The PDK used here is ASAP7 with modified .lib files: the timing, capacitance and power values were changed, while the .lef, .gds and wire RC files are unchanged. All results below are for the modified .lib, and differ from what the original PDK gives.

[src/rtl/bus_ctrl_pkg.sv]
// Shared definitions for the bus transfer sequencer slice: FSM state type
// and the default immediate data-path width.
package bus_ctrl_pkg;

  localparam int unsigned DEFAULT_BUS_W = 16;

  typedef enum logic [2:0] {
    ST_IDLE  = 3'd0,
    ST_DRIVE = 3'd1,
    ST_LATCH = 3'd2,
    ST_HOLD  = 3'd3,
    ST_ERR   = 3'd4
  } state_t;

endpackage

[src/rtl/onehot_decode.sv]
// Index-to-one-hot decoder with enable; indices >= N decode to all zeros.
module onehot_decode #(
  parameter int unsigned N = 8,
  parameter int unsigned W = 3
) (
  input  logic [W-1:0] idx,
  input  logic         en,
  output logic [N-1:0] oh
);

  always_comb begin
    oh = '0;
    for (int unsigned i = 0; i < N; i++) begin
      if (en && (idx == W'(i))) oh[i] = 1'b1;
    end
  end

endmodule

[src/rtl/bus_transfer_sequencer.sv]
// Sequences one register/immediate bus transfer at a time through
// drive, latch and hold phases with registered one-hot strobes.
module bus_transfer_sequencer
  import bus_ctrl_pkg::*;
#(
  parameter int unsigned NUM_REGS = 8,
  parameter int unsigned IDX_W    = 3,
  parameter int unsigned BUS_W    = DEFAULT_BUS_W,
  parameter int unsigned SETTLE   = 1
) (
  input  logic                clk,
  input  logic                rst_n,
  input  logic                req_valid,
  output logic                req_ready,
  input  logic [IDX_W-1:0]    req_src,
  input  logic [IDX_W-1:0]    req_dst,
  input  logic                req_imm_en,
  input  logic [BUS_W-1:0]    req_imm,
  output logic [NUM_REGS-1:0] enable_oh,
  output logic [NUM_REGS-1:0] latch_oh,
  output logic                imm_drive_en,
  output logic [BUS_W-1:0]    imm_data,
  output logic                busy,
  output logic                done,
  output logic                err
);

  localparam logic [IDX_W:0] REG_LIM  = (IDX_W + 1)'(NUM_REGS);
  localparam logic [3:0]     CNT_LOAD = 4'(SETTLE - 1);

  state_t              state, state_n;
  logic [3:0]          cnt, cnt_n;
  logic [IDX_W-1:0]    src_q, dst_q, src_sel, dst_sel;
  logic                imm_en_q, imm_sel;
  logic                accept, req_ok, driving_n;
  logic [NUM_REGS-1:0] src_oh, dst_oh;

  assign req_ready = (state == ST_IDLE);
  assign accept    = req_valid && req_ready;

  always_comb begin
    req_ok = ({1'b0, req_dst} < REG_LIM);
    if (!req_imm_en)
      req_ok = req_ok && ({1'b0, req_src} < REG_LIM) && (req_src != req_dst);
  end

  always_comb begin
    state_n = state;
    cnt_n   = cnt;
    case (state)
      ST_IDLE: begin
        if (req_valid) begin
          state_n = req_ok ? ST_DRIVE : ST_ERR;
          cnt_n   = CNT_LOAD;
        end
      end
      ST_DRIVE: begin
        if (cnt == 4'd0) state_n = ST_LATCH;
        else             cnt_n   = cnt - 4'd1;
      end
      ST_LATCH: state_n = ST_HOLD;
      ST_HOLD:  state_n = ST_IDLE;
      ST_ERR:   state_n = ST_IDLE;
      default:  state_n = ST_IDLE;
    endcase
  end

  // Strobes are registered from the next state, so on the accepting edge the
  // incoming request fields are used instead of the not-yet-captured copies.
  assign src_sel   = accept ? req_src    : src_q;
  assign dst_sel   = accept ? req_dst    : dst_q;
  assign imm_sel   = accept ? req_imm_en : imm_en_q;
  assign driving_n = state_n inside {ST_DRIVE, ST_LATCH, ST_HOLD};

  onehot_decode #(.N(NUM_REGS), .W(IDX_W)) u_src_dec (
    .idx (src_sel),
    .en  (driving_n && !imm_sel),
    .oh  (src_oh)
  );

  onehot_decode #(.N(NUM_REGS), .W(IDX_W)) u_dst_dec (
    .idx (dst_sel),
    .en  (state_n == ST_LATCH),
    .oh  (dst_oh)
  );

  always_ff @(posedge clk or negedge rst_n) begin
    if (!rst_n) begin
      state        <= ST_IDLE;
      cnt          <= '0;
      src_q        <= '0;
      dst_q        <= '0;
      imm_en_q     <= 1'b0;
      enable_oh    <= '0;
      latch_oh     <= '0;
      imm_drive_en <= 1'b0;
      imm_data     <= '0;
      busy         <= 1'b0;
      done         <= 1'b0;
      err          <= 1'b0;
    end else begin
      state        <= state_n;
      cnt          <= cnt_n;
      enable_oh    <= src_oh;
      latch_oh     <= dst_oh;
      imm_drive_en <= driving_n && imm_sel;
      busy         <= driving_n;
      done         <= (state_n == ST_HOLD);
      err          <= (state_n == ST_ERR);
      if (accept) begin
        src_q    <= req_src;
        dst_q    <= req_dst;
        imm_en_q <= req_imm_en;
        if (req_ok && req_imm_en) imm_data <= req_imm;
      end
    end
  end

endmodule
[config.mk]
export PLATFORM = asap7
export DESIGN_NAME = bus_transfer_sequencer
export DESIGN_NICKNAME = d
export VERILOG_FILES = /design/src/rtl/bus_ctrl_pkg.sv /design/src/rtl/onehot_decode.sv /design/src/rtl/bus_transfer_sequencer.sv
export SDC_FILE = /design/constraint.sdc
export NUM_CORES = 1
export LEC_CHECK = 0
export BUFFER_PORTS_ARGS = -buffer_cell BUFx2_ASAP7_75t_R
export CORE_AREA = 1 1 9.6 9.8
export CORNER = TC
export CTS_CLUSTER_DIAMETER = 20
export DETAILED_ROUTE_END_ITERATION = 7
export DIE_AREA = 0 0 10.6 10.8
export HOLD_SLACK_MARGIN = 12.0
export PLACE_DENSITY = 0.75
export SYNTH_ARGS = -nofsm -noshare
export SYNTH_HDL_FRONTEND = slang
export SYNTH_SLANG_ARGS = --single-unit
export TC_NLDM_LIB_FILES = /design/modified/asap7sc7p5t_AO_RVT_TT_nldm_211120.lib /design/modified/asap7sc7p5t_INVBUF_RVT_TT_nldm_220122.lib /design/modified/asap7sc7p5t_OA_RVT_TT_nldm_211120.lib /design/modified/asap7sc7p5t_SIMPLE_RVT_TT_nldm_211120.lib /design/modified/asap7sc7p5t_SEQ_RVT_TT_nldm_220123.lib
[constraint.sdc]
# times in ps, capacitances in fF
create_clock -name clk -period 218 [get_ports clk]
set_input_delay 0 -clock clk [delete_from_list [all_inputs] [get_ports clk]]
set_output_delay 0 -clock clk [all_outputs]
set_load 1 [all_outputs]
[asap7_excerpts/config.mk]
# From asap7/config.mk (excerpt)
# A value set with ?= is a default, which the design's own settings replace.
export DONT_USE_CELLS          = *x1p*_ASAP7* *xp*_ASAP7*
export DONT_USE_CELLS          += SDF* ICG*
export IO_PLACER_H             ?= M4
export IO_PLACER_V             ?= M5
export MIN_ROUTING_LAYER       ?= M2
export MIN_CLK_ROUTING_LAYER   ?= M4
export MAX_ROUTING_LAYER       ?= M7
[asap7_excerpts/tech.lef]
# From asap7/lef/asap7_tech_1x_201209.lef (excerpt)
LAYER M2
  TYPE ROUTING ;
  DIRECTION HORIZONTAL ;
  WIDTH 0.018 ;
  PITCH 0.045 0.036 ;
END M2
LAYER M3
  TYPE ROUTING ;
  DIRECTION VERTICAL ;
  PITCH 0.036 ;
  WIDTH 0.018 ;
END M3
LAYER M4
  TYPE ROUTING ;
  DIRECTION HORIZONTAL ;
  PITCH 0.048 ;
  WIDTH 0.024 ;
END M4
LAYER M5
  TYPE ROUTING ;
  DIRECTION VERTICAL ;
  PITCH 0.048 ;
  WIDTH 0.024 ;
END M5
LAYER M6
  TYPE ROUTING ;
  DIRECTION HORIZONTAL ;
  PITCH 0.064 ;
  WIDTH 0.032 ;
END M6
LAYER M7
  TYPE ROUTING ;
  DIRECTION VERTICAL ;
  PITCH 0.064 ;
  WIDTH 0.032 ;
  TYPE ROUTING ;
  DIRECTION VERTICAL ;
END M7
# From asap7/lef/asap7sc7p5t_28_R_1x_220121a.lef (excerpt)
SITE asap7sc7p5t
  CLASS CORE ;
  SIZE 0.054 BY 0.270 ;
END asap7sc7p5t
[asap7_excerpts/setRC.tcl]
# From asap7/setRC.tcl (excerpt)
# Resistance in kohm and capacitance in fF, per um of wire. Final timing uses extracted values instead.
set_layer_rc -layer M2 -resistance 4.62311E-02 -capacitance 1.84542E-01
set_layer_rc -layer M3 -resistance 3.63251E-02 -capacitance 1.53955E-01
set_layer_rc -layer M4 -resistance 2.03083E-02 -capacitance 1.89434E-01
set_layer_rc -layer M5 -resistance 1.93005E-02 -capacitance 1.71593E-01
set_layer_rc -layer M6 -resistance 1.18619E-02 -capacitance 1.76146E-01
set_layer_rc -layer M7 -resistance 1.25311E-02 -capacitance 1.47030E-01
set_wire_rc -signal -resistance 3.23151E-02 -capacitance 1.73323E-01
set_wire_rc -clock -resistance 5.13971E-02 -capacitance 1.44549E-01
[asap7_excerpts/modified/cells.lib]
/* modified .lib: these are not the original PDK's values */
/* An excerpt, not the whole library; the values are the modified ones that the flow read. It holds,
   for a selection of cell families, the type with the most instances after synthesis of run 1. Some
   cells of the worst setup path after synthesis of run 1 are included. Some of that path's arcs
   have their delay table, with only the index points near the path's slews and loads. Where several
   tables fit an arc's edges, the slowest sets its delay; tables that set no delay on this path are
   left out. The other tables are samples, cut to their first index points. All files have the units
   and conditions of the first. Everything else is left out. */
/* /design/modified/asap7sc7p5t_AO_RVT_TT_nldm_211120.lib (modified) */
library (asap7sc7p5t_AO_RVT_TT_nldm_211120) {
  delay_model : table_lookup;
  capacitive_load_unit (1,ff);
  leakage_power_unit : "1pW";
  time_unit : "1ps";
  voltage_unit : "1V";
  nom_voltage : 0.7;
  lu_table_template (delay_template_7x7_x1) {
    variable_1 : input_net_transition;
    variable_2 : total_output_net_capacitance;
  }
  cell (AO21x1_ASAP7_75t_R) {
    area : 0.08748;
    leakage_power () {
      value : 174.72;
    }
    pin (Y) {
      direction : output;
      function : "(A1 * A2) + (B)";
    }
    pin (A1) {
      direction : input;
      capacitance : 0.656109;
    }
    pin (A2) {
      direction : input;
      capacitance : 0.672624;
    }
    pin (B) {
      direction : input;
      capacitance : 0.67347;
    }
  }
  cell (AO32x1_ASAP7_75t_R) {
    area : 0.11664;
    pin (Y) {
      direction : output;
      function : "(A1 * A2 * A3) + (B1 * B2)";
      timing () {
        related_pin : "B1";
        timing_sense : positive_unate;
        timing_type : combinational;
        when : "(A1 * A2 * !A3 * B2)";
        cell_rise (delay_template_7x7_x1) {
          index_1 ("10, 20");
          index_2 ("1.44, 2.88");
          values ( \
            "26.37, 32.5714", \
            "29.2169, 35.4342" \
          );
        }
      }
    }
    pin (A1) {
      direction : input;
      capacitance : 0.592831;
    }
    pin (A2) {
      direction : input;
      capacitance : 0.491909;
    }
    pin (A3) {
      direction : input;
      capacitance : 0.549086;
    }
    pin (B1) {
      direction : input;
      capacitance : 0.5228;
    }
    pin (B2) {
      direction : input;
      capacitance : 0.473337;
    }
  }
}
/* /design/modified/asap7sc7p5t_INVBUF_RVT_TT_nldm_220122.lib (modified) */
library (asap7sc7p5t_INVBUF_RVT_TT_nldm_211120) {
  lu_table_template (delay_template_7x7_x1) {
    variable_1 : input_net_transition;
    variable_2 : total_output_net_capacitance;
  }
  power_lut_template (power_template_7x7_x1) {
    variable_1 : input_transition_time;
    variable_2 : total_output_net_capacitance;
  }
  cell (BUFx6f_ASAP7_75t_R) {
    area : 0.1458;
    leakage_power () {
      value : 294.676;
    }
    pin (Y) {
      direction : output;
      function : "A";
      timing () {
        related_pin : "A";
        timing_sense : positive_unate;
        timing_type : combinational;
        cell_rise (delay_template_7x7_x1) {
          index_1 ("5, 10, 20");
          index_2 ("2.88, 5.76");
          values ( \
            "11.6042, 13.5172", \
            "12.9717, 14.8808", \
            "15.5831, 17.4844" \
          );
        }
      }
    }
    pin (A) {
      direction : input;
      capacitance : 1.37127;
    }
  }
  cell (INVx1_ASAP7_75t_R) {
    area : 0.04374;
    leakage_power () {
      value : 47.0661;
    }
    pin (Y) {
      direction : output;
      function : "!A";
      timing () {
        related_pin : "A";
        timing_sense : negative_unate;
        timing_type : combinational;
        cell_rise (delay_template_7x7_x1) {
          index_1 ("20, 40");
          index_2 ("1.44, 2.88");
          values ( \
            "11.7568, 16.2967", \
            "15.9379, 21.7418" \
          );
        }
      }
      internal_power () {
        related_pin : "A";
        rise_power (power_template_7x7_x1) {
          index_1 ("5, 10, 20");
          index_2 ("0.72, 1.44");
          values ( \
            "0.139812, 0.143471", \
            "0.133673, 0.137124", \
            "0.13152, 0.133701" \
          );
        }
      }
    }
    pin (A) {
      direction : input;
      capacitance : 0.830704;
    }
  }
}
/* /design/modified/asap7sc7p5t_OA_RVT_TT_nldm_211120.lib (modified) */
library (asap7sc7p5t_OA_RVT_TT_nldm_211120) {
  lu_table_template (delay_template_7x7_x1) {
    variable_1 : input_net_transition;
    variable_2 : total_output_net_capacitance;
  }
  cell (OA21x2_ASAP7_75t_R) {
    area : 0.10206;
    leakage_power () {
      value : 152.927;
    }
    pin (Y) {
      direction : output;
      function : "(A1 * B) + (A2 * B)";
      timing () {
        related_pin : "A1";
        timing_sense : positive_unate;
        timing_type : combinational;
        cell_rise (delay_template_7x7_x1) {
          index_1 ("5, 10");
          index_2 ("1.44, 2.88");
          values ( \
            "12.4106, 14.5805", \
            "13.3054, 15.4739" \
          );
        }
      }
    }
    pin (A1) {
      direction : input;
      capacitance : 0.637887;
    }
    pin (A2) {
      direction : input;
      capacitance : 0.672625;
    }
    pin (B) {
      direction : input;
      capacitance : 0.658552;
    }
  }
}
/* /design/modified/asap7sc7p5t_SIMPLE_RVT_TT_nldm_211120.lib (modified) */
library (asap7sc7p5t_SIMPLE_RVT_TT_nldm_211120) {
  lu_table_template (delay_template_7x7_x1) {
    variable_1 : input_net_transition;
    variable_2 : total_output_net_capacitance;
  }
  power_lut_template (power_template_7x7_x1) {
    variable_1 : input_transition_time;
    variable_2 : total_output_net_capacitance;
  }
  cell (AND3x1_ASAP7_75t_R) {
    area : 0.08748;
    leakage_power () {
      value : 101.768;
    }
    pin (Y) {
      direction : output;
      function : "(A * B * C)";
      internal_power () {
        related_pin : "C";
        rise_power (power_template_7x7_x1) {
          index_1 ("5, 10, 20");
          index_2 ("0.72, 1.44");
          values ( \
            "0.142302, 0.148509", \
            "0.137622, 0.143545", \
            "0.130724, 0.136097" \
          );
        }
      }
    }
    pin (A) {
      direction : input;
      capacitance : 0.62514;
    }
    pin (B) {
      direction : input;
      capacitance : 0.586196;
    }
    pin (C) {
      direction : input;
      capacitance : 0.585427;
    }
  }
  cell (AND4x2_ASAP7_75t_R) {
    area : 0.11664;
    pin (Y) {
      direction : output;
      function : "(A * B * C * D)";
      timing () {
        related_pin : "D";
        timing_sense : positive_unate;
        timing_type : combinational;
        cell_rise (delay_template_7x7_x1) {
          index_1 ("10, 20, 40, 80");
          index_2 ("1.44, 2.88, 5.76");
          values ( \
            "21.7104, 24.5006, 29.0236", \
            "22.6423, 25.4386, 29.9639", \
            "24.2627, 27.0602, 31.5829", \
            "26.8124, 29.6804, 34.2929" \
          );
        }
      }
    }
    pin (A) {
      direction : input;
      capacitance : 0.629748;
    }
    pin (B) {
      direction : input;
      capacitance : 0.584224;
    }
    pin (C) {
      direction : input;
      capacitance : 0.581604;
    }
    pin (D) {
      direction : input;
      capacitance : 0.599765;
    }
  }
  cell (NAND2x1_ASAP7_75t_R) {
    area : 0.08748;
    leakage_power () {
      value : 88.4984;
    }
    pin (Y) {
      direction : output;
      function : "(!A) + (!B)";
      timing () {
        related_pin : "A";
        timing_sense : negative_unate;
        timing_type : combinational;
        cell_rise (delay_template_7x7_x1) {
          index_1 ("5, 10");
          index_2 ("0.72, 1.44, 2.88");
          values ( \
            "6.4338, 8.27161, 11.8561", \
            "7.49735, 9.39548, 12.968" \
          );
        }
      }
    }
    pin (A) {
      direction : input;
      capacitance : 1.00999;
    }
    pin (B) {
      direction : input;
      capacitance : 1.01014;
    }
  }
  cell (NOR3x1_ASAP7_75t_R) {
    area : 0.16038;
    leakage_power () {
      value : 127.413;
    }
    pin (Y) {
      direction : output;
      function : "(!A * !B * !C)";
      timing () {
        related_pin : "A";
        timing_sense : negative_unate;
        timing_type : combinational;
        cell_rise (delay_template_7x7_x1) {
          index_1 ("5, 10");
          index_2 ("0.72, 1.44, 2.88");
          values ( \
            "5.77291, 7.65519, 11.3115", \
            "6.62136, 8.55584, 12.185" \
          );
        }
      }
    }
    pin (A) {
      direction : input;
      capacitance : 1.15794;
    }
    pin (B) {
      direction : input;
      capacitance : 1.12482;
    }
    pin (C) {
      direction : input;
      capacitance : 1.08698;
    }
  }
  cell (OR2x2_ASAP7_75t_R) {
    area : 0.08748;
    leakage_power () {
      value : 180.223;
    }
    pin (Y) {
      direction : output;
      function : "(A) + (B)";
      timing () {
        related_pin : "A";
        timing_sense : positive_unate;
        timing_type : combinational;
        cell_rise (delay_template_7x7_x1) {
          index_1 ("5, 10");
          index_2 ("1.44, 2.88");
          values ( \
            "11.5879, 13.7008", \
            "12.6928, 14.8157" \
          );
        }
      }
    }
    pin (A) {
      direction : input;
      capacitance : 0.481381;
    }
    pin (B) {
      direction : input;
      capacitance : 0.494726;
    }
  }
  cell (TIEHIx1_ASAP7_75t_R) {
    area : 0.04374;
    leakage_power () {
      value : 1.01713;
    }
    pin (H) {
      direction : output;
      function : "1";
    }
  }
  cell (XOR2x2_ASAP7_75t_R) {
    area : 0.16038;
    leakage_power () {
      value : 224.937;
    }
    pin (Y) {
      direction : output;
      function : "(A * !B) + (!A * B)";
      timing () {
        related_pin : "A";
        timing_sense : positive_unate;
        timing_type : combinational;
        when : "!B";
        cell_rise (delay_template_7x7_x1) {
          index_1 ("5, 10");
          index_2 ("1.44, 2.88, 5.76");
          values ( \
            "12.3186, 14.4077, 17.9882", \
            "12.9637, 15.0514, 18.6319" \
          );
        }
      }
    }
    pin (A) {
      direction : input;
      capacitance : 0.930045;
    }
    pin (B) {
      direction : input;
      capacitance : 0.981751;
    }
  }
}
/* /design/modified/asap7sc7p5t_SEQ_RVT_TT_nldm_220123.lib (modified) */
library (asap7sc7p5t_SEQ_RVT_TT_nldm_220123) {
  lu_table_template (delay_template_7x7) {
    variable_1 : input_net_transition;
    variable_2 : total_output_net_capacitance;
  }
  power_lut_template (passive_power_template_7x1) {
    variable_1 : input_transition_time;
  }
  cell (DFFASRHQNx1_ASAP7_75t_R) {
    area : 0.37908;
    leakage_power () {
      value : 219.302;
    }
    pin (QN) {
      direction : output;
      function : "IQN";
      timing () {
        related_pin : "CLK";
        timing_sense : non_unate;
        timing_type : rising_edge;
        cell_fall (delay_template_7x7) {
          index_1 ("5, 10");
          index_2 ("2.88, 5.76");
          values ( \
            "50.4121, 60.484", \
            "51.7091, 61.7809" \
          );
        }
      }
    }
    pin (CLK) {
      direction : input;
      capacitance : 0.560108;
      internal_power () {
        when : "(!D * !RESETN * !SETN * !QN)";
        rise_power (passive_power_template_7x1) {
          index_1 ("5, 10");
          values ( \
            "0.405861, 0.401444" \
          );
        }
      }
    }
    pin (D) {
      direction : input;
      capacitance : 0.679632;
    }
    pin (RESETN) {
      direction : input;
      capacitance : 0.895146;
    }
    pin (SETN) {
      direction : input;
      capacitance : 1.30613;
    }
    ff (IQN,IQNN) {
      clear : "!SETN";
      clocked_on : "CLK";
      next_state : "!D";
      preset : "!RESETN";
    }
  }
}
# results with the modified .lib
# Cells and area after synthesis of run 1, for the excerpt's cell types
synth_cell_usage:
  columns: ["cell", "n", "total_area_um2"]
  rows:
  - ["INVx1", 50, 2.187]
  - ["DFFASRHQNx1", 49, 18.575]
  - ["AND3x1", 27, 2.362]
  - ["AO21x1", 20, 1.750]
  - ["AND4x2", 5, 0.583]
  - ["BUFx6f", 4, 0.583]
  - ["NAND2x1", 4, 0.350]
  - ["XOR2x2", 3, 0.481]
  - ["OR2x2", 3, 0.262]
  - ["NOR3x1", 2, 0.321]
  - ["AO32x1", 2, 0.233]
  - ["OA21x2", 2, 0.204]
  - ["TIEHIx1", 1, 0.044]
  - ["types not in the excerpt (19)", 37, 3.922]
  - ["all cells", 209, 31.857]

# Worst setup path after synthesis of run 1, arc by arc
# Ideal clock, no wire load.
synth_launch:
  path_type: "reg-to-reg"
  launch_clk_at_ps: 0.0
synth_path_arcs:
  columns: ["cell", "pins", "edges", "in_slew_ps", "load_fF", "cell_delay_ps", "out_arrival_ps"]
  rows:
  - ["DFFASRHQNx1", "CLK -> QN", "rise -> fall", 0.0, 4.59, 55.1, 55.1]
  - ["INVx1", "A -> Y", "fall -> rise", 36.8, 2.27, 18.5, 73.6]
  - ["AO22x1", "B2 -> Y", "rise -> rise", 22.1, 1.71, 28.3, 101.9]
  - ["AO32x1", "B1 -> Y", "rise -> rise", 19.4, 2.37, 33.1, 135.0]
  - ["AND4x2", "D -> Y", "rise -> rise", 25.5, 0.68, 21.6, 156.6]
synth_path_end:
  t_arrival_ps: 156.6
  required_ps: 204.0
  path_slack_ps: 47.4

# results with the modified .lib
==> results of run 1 <==
## power groups by stage
stage	clock, W	combinational, W	sequential, W
2_1_floorplan	0	0.000430	0.000595
3_3_place_gp	0	0.000540	0.000598
3_5_place_dp	0	0.000546	0.000600
4_1_cts	0.000238	0.000638	0.000586
5_1_grt	0.000245	0.000687	0.000591
6_report	0.000236	0.000659	0.000587
## kinds of logic after synthesis
group / after synthesis / synth area share (%)
AND/OR/NAND/NOR: 61 / 18.86
buffers and inverters: 60 / 10.11
flip-flops: 49 / 58.31
AO/OA/AOI/OAI: 34 / 10.57
XOR/XNOR: 4 / 2.014
other: 1 / 0.1373
## how the worst max path moves through the flow
stage,from,endpoint,slack (ps),cells past startpoint
floorplan,state[0],enable_oh[1],47,4
global placement,state[0],enable_oh[4],33,5
detailed placement,err,enable_oh[4],30,5
CTS,state[0],imm_data[11],4,6
global route,state[0],enable_oh[5],3,6
finish,state[0],enable_oh[5],8,6
## through the flow
step           area (sq um)  total power (W)
3_5_place_dp          39.86         0.001146
3_3_place_gp          39.86         0.001138
5_1_grt               48.16         0.001524
4_1_cts               47.81         0.001463
2_1_floorplan         33.96         0.001025
6_report              48.16         0.001482
## layout make-up
cell class / count / area share (%)
timing repair buffer: 159 / 24.22
inverter: 54 / 5.147
clock buffer: 8 / 2.725
tie: 49 / 4.451
sequential: 49 / 38.57
tap: 64 / 3.875
multi-input combinational: 100 / 21.01
## routing by layer
layer / vias to the layer above / wire length, microns
M4: 36 / 73
M1: 1029 / -
M2: 1414 / 246
M6: 0 / 0
M3: 190 / 380
M7: - / 0
M5: 0 / 24
## timing repair
| item | 4_1_cts | 5_1_grt |
|---|---|---|
| hold buffers | 91 | 1 |
| resized for setup | 0 | 0 |
| endpoints found under the hold margin | 71 | 1 |
| setup endpoints to repair | 0 | 8 |
| setup buffers | 0 | 2 |
## critical path, cell delays in order (launching register included)
cell and delay (ps):
DFFASRHQNx1 62, BUFx3 23, INVx1 13, AO22x1 29, AO32x1 36, AND4x2 22
BUFx2 13
## sequential cells by signal, indices dropped and copies added (netlist names)
| signal | flops |
|---|---|
| imm_data | 16 |
| state | 2 |
| busy | 1 |
| cnt | 4 |
| latch_oh | 8 |
| src_q | 3 |
| imm_drive_en | 1 |
| done | 1 |
| err | 1 |
| enable_oh | 8 |
| dst_q | 3 |
| imm_en_q | 1 |
## placed cells by master (no fill, tap or decap), types with 5 or more instances in the layout
cell | synthesis | routed
AND2x2 | 10 | 10
AND3x1 | 27 | 27
AND4x2 | 5 | 5
AO21x1 | 20 | 20
AO21x2 | 6 | 6
BUFx2 | 1 | 160
BUFx3 | 1 | 5
DFFASRHQNx1 | 49 | 49
INVx1 | 50 | 50
TIEHIx1 | 1 | 49
==> impl_metrics.json, run 1 <==
{
  "status": "finished clean",
  "core_area_sq_um": 73.72,
  "h-tree-depth": 2,
  "path_class": "reg2reg",
  "whs_path_depth": 6,
  "worst_hold_path.endpoint": "imm_data[9]",
  "nFillCells": 372,
  "clk_latency_ps": 48,
  "ys_types": 32,
  "die_y_microns": 10.80,
  "clockBufferDepth": 2,
  "yosysWarningCount": 1,
  "synth_area_sq_um": 31.86,
  "global_route.usage.total_pct": 7.909,
  "cp_max_fo": 5,
  "yosys.area.top_type": "DFFASRHQNx1",
  "io_pins": 63,
  "maxCapViolCount": 0,
  "dp_cells": 380,
  "die_x_microns": 10.60,
  "slew_headroom_pct": 64.58,
  "dpl.hpwl_microns": 455.3,
  "switching_share_pct": 29.48,
  "grt_setup_unrepaired": "no",
  "num_antenna_cells": 0,
  "hp-class": "in2reg",
  "setup_viol_count_final": 0,
  "synthFlopType": "DFFASRHQNx1",
  "max-vdd-ir-drop_v": 0.008409,
  "p_sw_w": 0.0004369,
  "reg2reg_to": "enable_oh[5]",
  "grt_pass1_vias": 2607,
  "final.setup.tns_ps": 0,
  "multi_input_area_sq_um": 10.12,
  "netlist_instances": 209,
  "grt_start_max_net_pins": 29,
  "cts_root_buffer": "BUFx2",
  "seqCellArea_sq_um": 18.57,
  "r2r_cells": 6,
  "cts.sinks": 49,
  "hp-start": "req_imm[9]",
  "cp.required_ps": 254,
  "drv_slew": 0,
  "ant_nets": 0,
  "rrSetupSlack_ps": 8,
  "hold_violations": 0,
  "cts.clk_slew.worst_paths_ps": 41,
  "internal_power_w": 0.001045,
  "start_util_pct": 43.22,
  "yosys-top-cells-area": "DFFASRHQNx1 (58%), AND3x1 (7.4%), INVx1 (6.9%)",
  "wire_per_inst_microns": 1.501,
  "cts_tree": "done",
  "p_leak_nw": 29.04,
  "postSynth.asyncResetShare_pct": 100.0,
  "synth.most_common_cell": "INVx1",
  "grt.m2_usage_pct": 15.86,
  "setup_ws_ps": 8.253,
  "area_growth_pct": 51.17,
  "seq_area_frac_synth_pct": 58.31,
  "critPathLaunchType": "flip-flop",
  "r2r-start": "state[0]",
  "worst_slew_pin_slew_ps": 113.3,
  "period_needed_ps": 209.7,
  "instances_no_fill": 483,
  "grtUsagem4_pct": 2.210,
  "whs_ps": 16.12,
  "wirelength_microns": 725,
  "drc": 0,
  "vias": 2669,
  "nets": 444,
  "endpoint_kind": "flip-flop",
  "finalClockSkew_ps": 5.965,
  "busiest_layer": "M3",
  "m3_usage_pct": 17.89,
  "final_util_pct": 65.33,
  "numCtsBuffers": 5,
  "p_comb_share_pct": 44.5,
  "synthTopCellsByCount": "INVx1 (50), DFFASRHQNx1 (49), AND3x1 (27)",
  "dp_slack_ps": 30.11,
  "cellPowerDensity_nw_per_um2": 30770,
  "cp_data_arrival_time_ps": 245,
  "portBuffers": 62,
  "ys_seq_elements": 49,
  "grt_overflow": 0,
  "max_freq_ghz": 4.768,
  "p_seq_share_pct": 39.6,
  "routed_via_density": 5.526,
  "power_frac_clock_pct": 15.9,
  "place.gp.congestion": 0.5273,
  "num_rows": 32,
  "grt_pass1_wl_microns": 1163,
  "syn_area_per_cell_sq_um": 0.1524,
  "period_share_pct": 96.21,
  "first_pass_iters": 2,
  "drive_gt1_share_pct": 49.40,
  "yosys.area.top_type_share_pct": 58.31,
  "dieArea_sq_um": 114.5,
  "drt_first_iter_violations": 83
}
(Power assumes the default switching activity.)
==> run 2: changes to the inputs <==
--- a/config.mk
+++ b/config.mk
@@ -6,13 +6,12 @@
 export NUM_CORES = 1
 export LEC_CHECK = 0
 export BUFFER_PORTS_ARGS = -buffer_cell BUFx2_ASAP7_75t_R
-export CORE_AREA = 1 1 9.6 9.8
+export CORE_AREA = 1 1 10.7 10.9
 export CORNER = TC
 export CTS_CLUSTER_DIAMETER = 20
 export DETAILED_ROUTE_END_ITERATION = 7
-export DIE_AREA = 0 0 10.6 10.8
+export DIE_AREA = 0 0 11.7 11.9
 export HOLD_SLACK_MARGIN = 12.0
-export PLACE_DENSITY = 0.75
 export SYNTH_ARGS = -nofsm -noshare
 export SYNTH_HDL_FRONTEND = slang
 export SYNTH_SLANG_ARGS = --single-unit
# results with the modified .lib
==> run 2 against run 1 <==
Against the previous run:
- flip-flop and latch count unchanged
- count of clock-buffer cells in the layout unchanged
- first-iteration DRC count down 40%
- die area up 22%
- critical endpoint is now imm_data[7]
- final cell count up 1.9%
- core utilization down 14 points
- fmax up 0.74%
==> impl_metrics.json, run 2 (synthesized netlist as in run 1, its figures left out) <==
{
  "num_antenna_cells": 0,
  "post_cts_resized": 0,
  "cts_root_buffer": "BUFx2",
  "grt_pass1_wl_microns": 1126,
  "wire_per_inst_microns": 1.362,
  "h-tree-depth": 2,
  "period_share_pct": 95.50,
  "cts.sinks": 49,
  "wl_m2_microns": 244,
  "path_class": "reg2reg",
  "core_area_sq_um": 93.95,
  "grt_start_max_net_pins": 27,
  "grt_setup_unrepaired": "no",
  "start_util_pct": 33.91,
  "cellPowerDensity_nw_per_um2": 28730,
  "portBuffers": 62,
  "area_growth_pct": 50.02,
  "grt_overflow": 0,
  "instances_no_fill": 492,
  "m4_length_microns": 77,
  "clk_latency_ps": 46,
  "worst_slew_pin_slew_ps": 106.1,
  "final.setup.tns_ps": 0,
  "hold_violations": 0,
  "finalClockSkew_ps": 5.304,
  "drc": 0,
  "endpoint_kind": "flip-flop",
  "grt_pass1_vias": 2520,
  "vias": 2600,
  "routed_via_density": 5.285,
  "nets": 445,
  "global_route.usage.total_pct": 6.181,
  "r2r_cells": 6,
  "routed-wl-m3_microns": 322,
  "critPathLaunchType": "flip-flop",
  "dp_cells": 388,
  "seqCellArea_sq_um": 18.57,
  "setup_viol_count_final": 0,
  "max-vdd-ir-drop_v": 0.007890,
  "nFillCells": 498,
  "cp_data_arrival_time_ps": 240,
  "cp_max_fo": 22,
  "num_rows": 36,
  "power.total_w": 0.001373,
  "drt_first_iter_violations": 50,
  "final_cell_mix": "BUFx2 (162), INVx1 (50), DFFASRHQNx1 (49), TIEHIx1 (49), AND3x1 (27)",
  "whs_ps": 12.99,
  "clockBufferDepth": 2,
  "cts_tree": "done",
  "hp-class": "in2async",
  "slew_headroom_pct": 66.86,
  "largest_reg_flops": 16,
  "cts.clk_slew.worst_paths_ps": 35,
  "top_register": "imm_data",
  "dieArea_sq_um": 139.2,
  "drv_slew": 0,
  "maxCapViolCount": 0,
  "ant_nets": 0,
  "dpl.hpwl_microns": 462.5,
  "final_common_cell": "BUFx2",
  "cp.required_ps": 250,
  "status": "finished clean",
  "multi_input_area_sq_um": 10.02,
  "period_needed_ps": 208.2,
  "die_x_microns": 11.70,
  "p_leak_nw": 28.35,
  "first_pass_iters": 2,
  "max_freq_ghz": 4.803,
  "io_pins": 63,
  "reg_top3": "imm_data x16, enable_oh x8, latch_oh x8",
  "drive_gt1_share_pct": 49.76,
  "die_y_microns": 11.90,
  "wirelength_microns": 670,
  "place.gp.congestion": 0.5061,
  "numCtsBuffers": 5
}
[run 2: layer usage]
metal | track usage (%) | vias to the layer above | share of wire, %
M1 | - | 1028 | -
M2 | 14.01 | 1399 | 36
M3 | 12.16 | 145 | 48
M4 | 2.603 | 28 | 11
M5 | 1.554 | 0 | 3.9
M6 | 0 | 0 | 0
M7 | 0 | - | 0
[run 2: where the power goes]
part	total (W)	switching (W)	internal (W)	leakage (nW)
clock network	0.000131	0.0000873	0.0000434	0.393
logic	0.000659	0.000285	0.000374	21.9
registers	0.000584	0.0000455	0.000538	6.01
[run 2: final cells by class]
class / count / share of cell area, %
Multi-Input combinational cell: 99 / 20.96
Tie cell: 49 / 4.484
Clock buffer: 8 / 1.220
Inverter: 54 / 5.186
Sequential cell: 49 / 38.87
Tap cell: 72 / 4.393
Timing Repair Buffer: 161 / 24.89
[run 2: path summary, 6_finish.rpt]
path                             from            to  slack, ps
min                             rst_n   imm_data[6]         13
max                          state[1]   imm_data[7]         10
max reg2reg                  state[1]   imm_data[7]         10
max in group asynchronous       rst_n  enable_oh[0]        170
min in group clk           req_imm[9]   imm_data[9]         18
min reg2reg                    cnt[1]        cnt[1]         43
[run 2: what timing repair did]
action | in CTS | in global routing
hold buffers | 92 | 0
setup buffers | 0 | 4
setup endpoints to repair | 0 | 9
hold endpoints to repair | 69 | 0
[run 2: stage by stage]
step	setup slack, ps	util, %	instance area, sq um
floorplan	47.43	-	33.96
global placement	35.27	42.74	40.15
detailed placement	32.14	42.74	40.15
CTS	4.334	50.50	47.44
global route	3.579	50.87	47.79
finish	9.801	50.87	47.79
[run 2: worst max-delay path, cell delays in order (launching register included)]
cell	delay, ps
DFFASRHQNx1	58
AND4x2	46
BUFx3	30
AND3x1	16
BUFx2	13
AO21x1	13
BUFx2	14
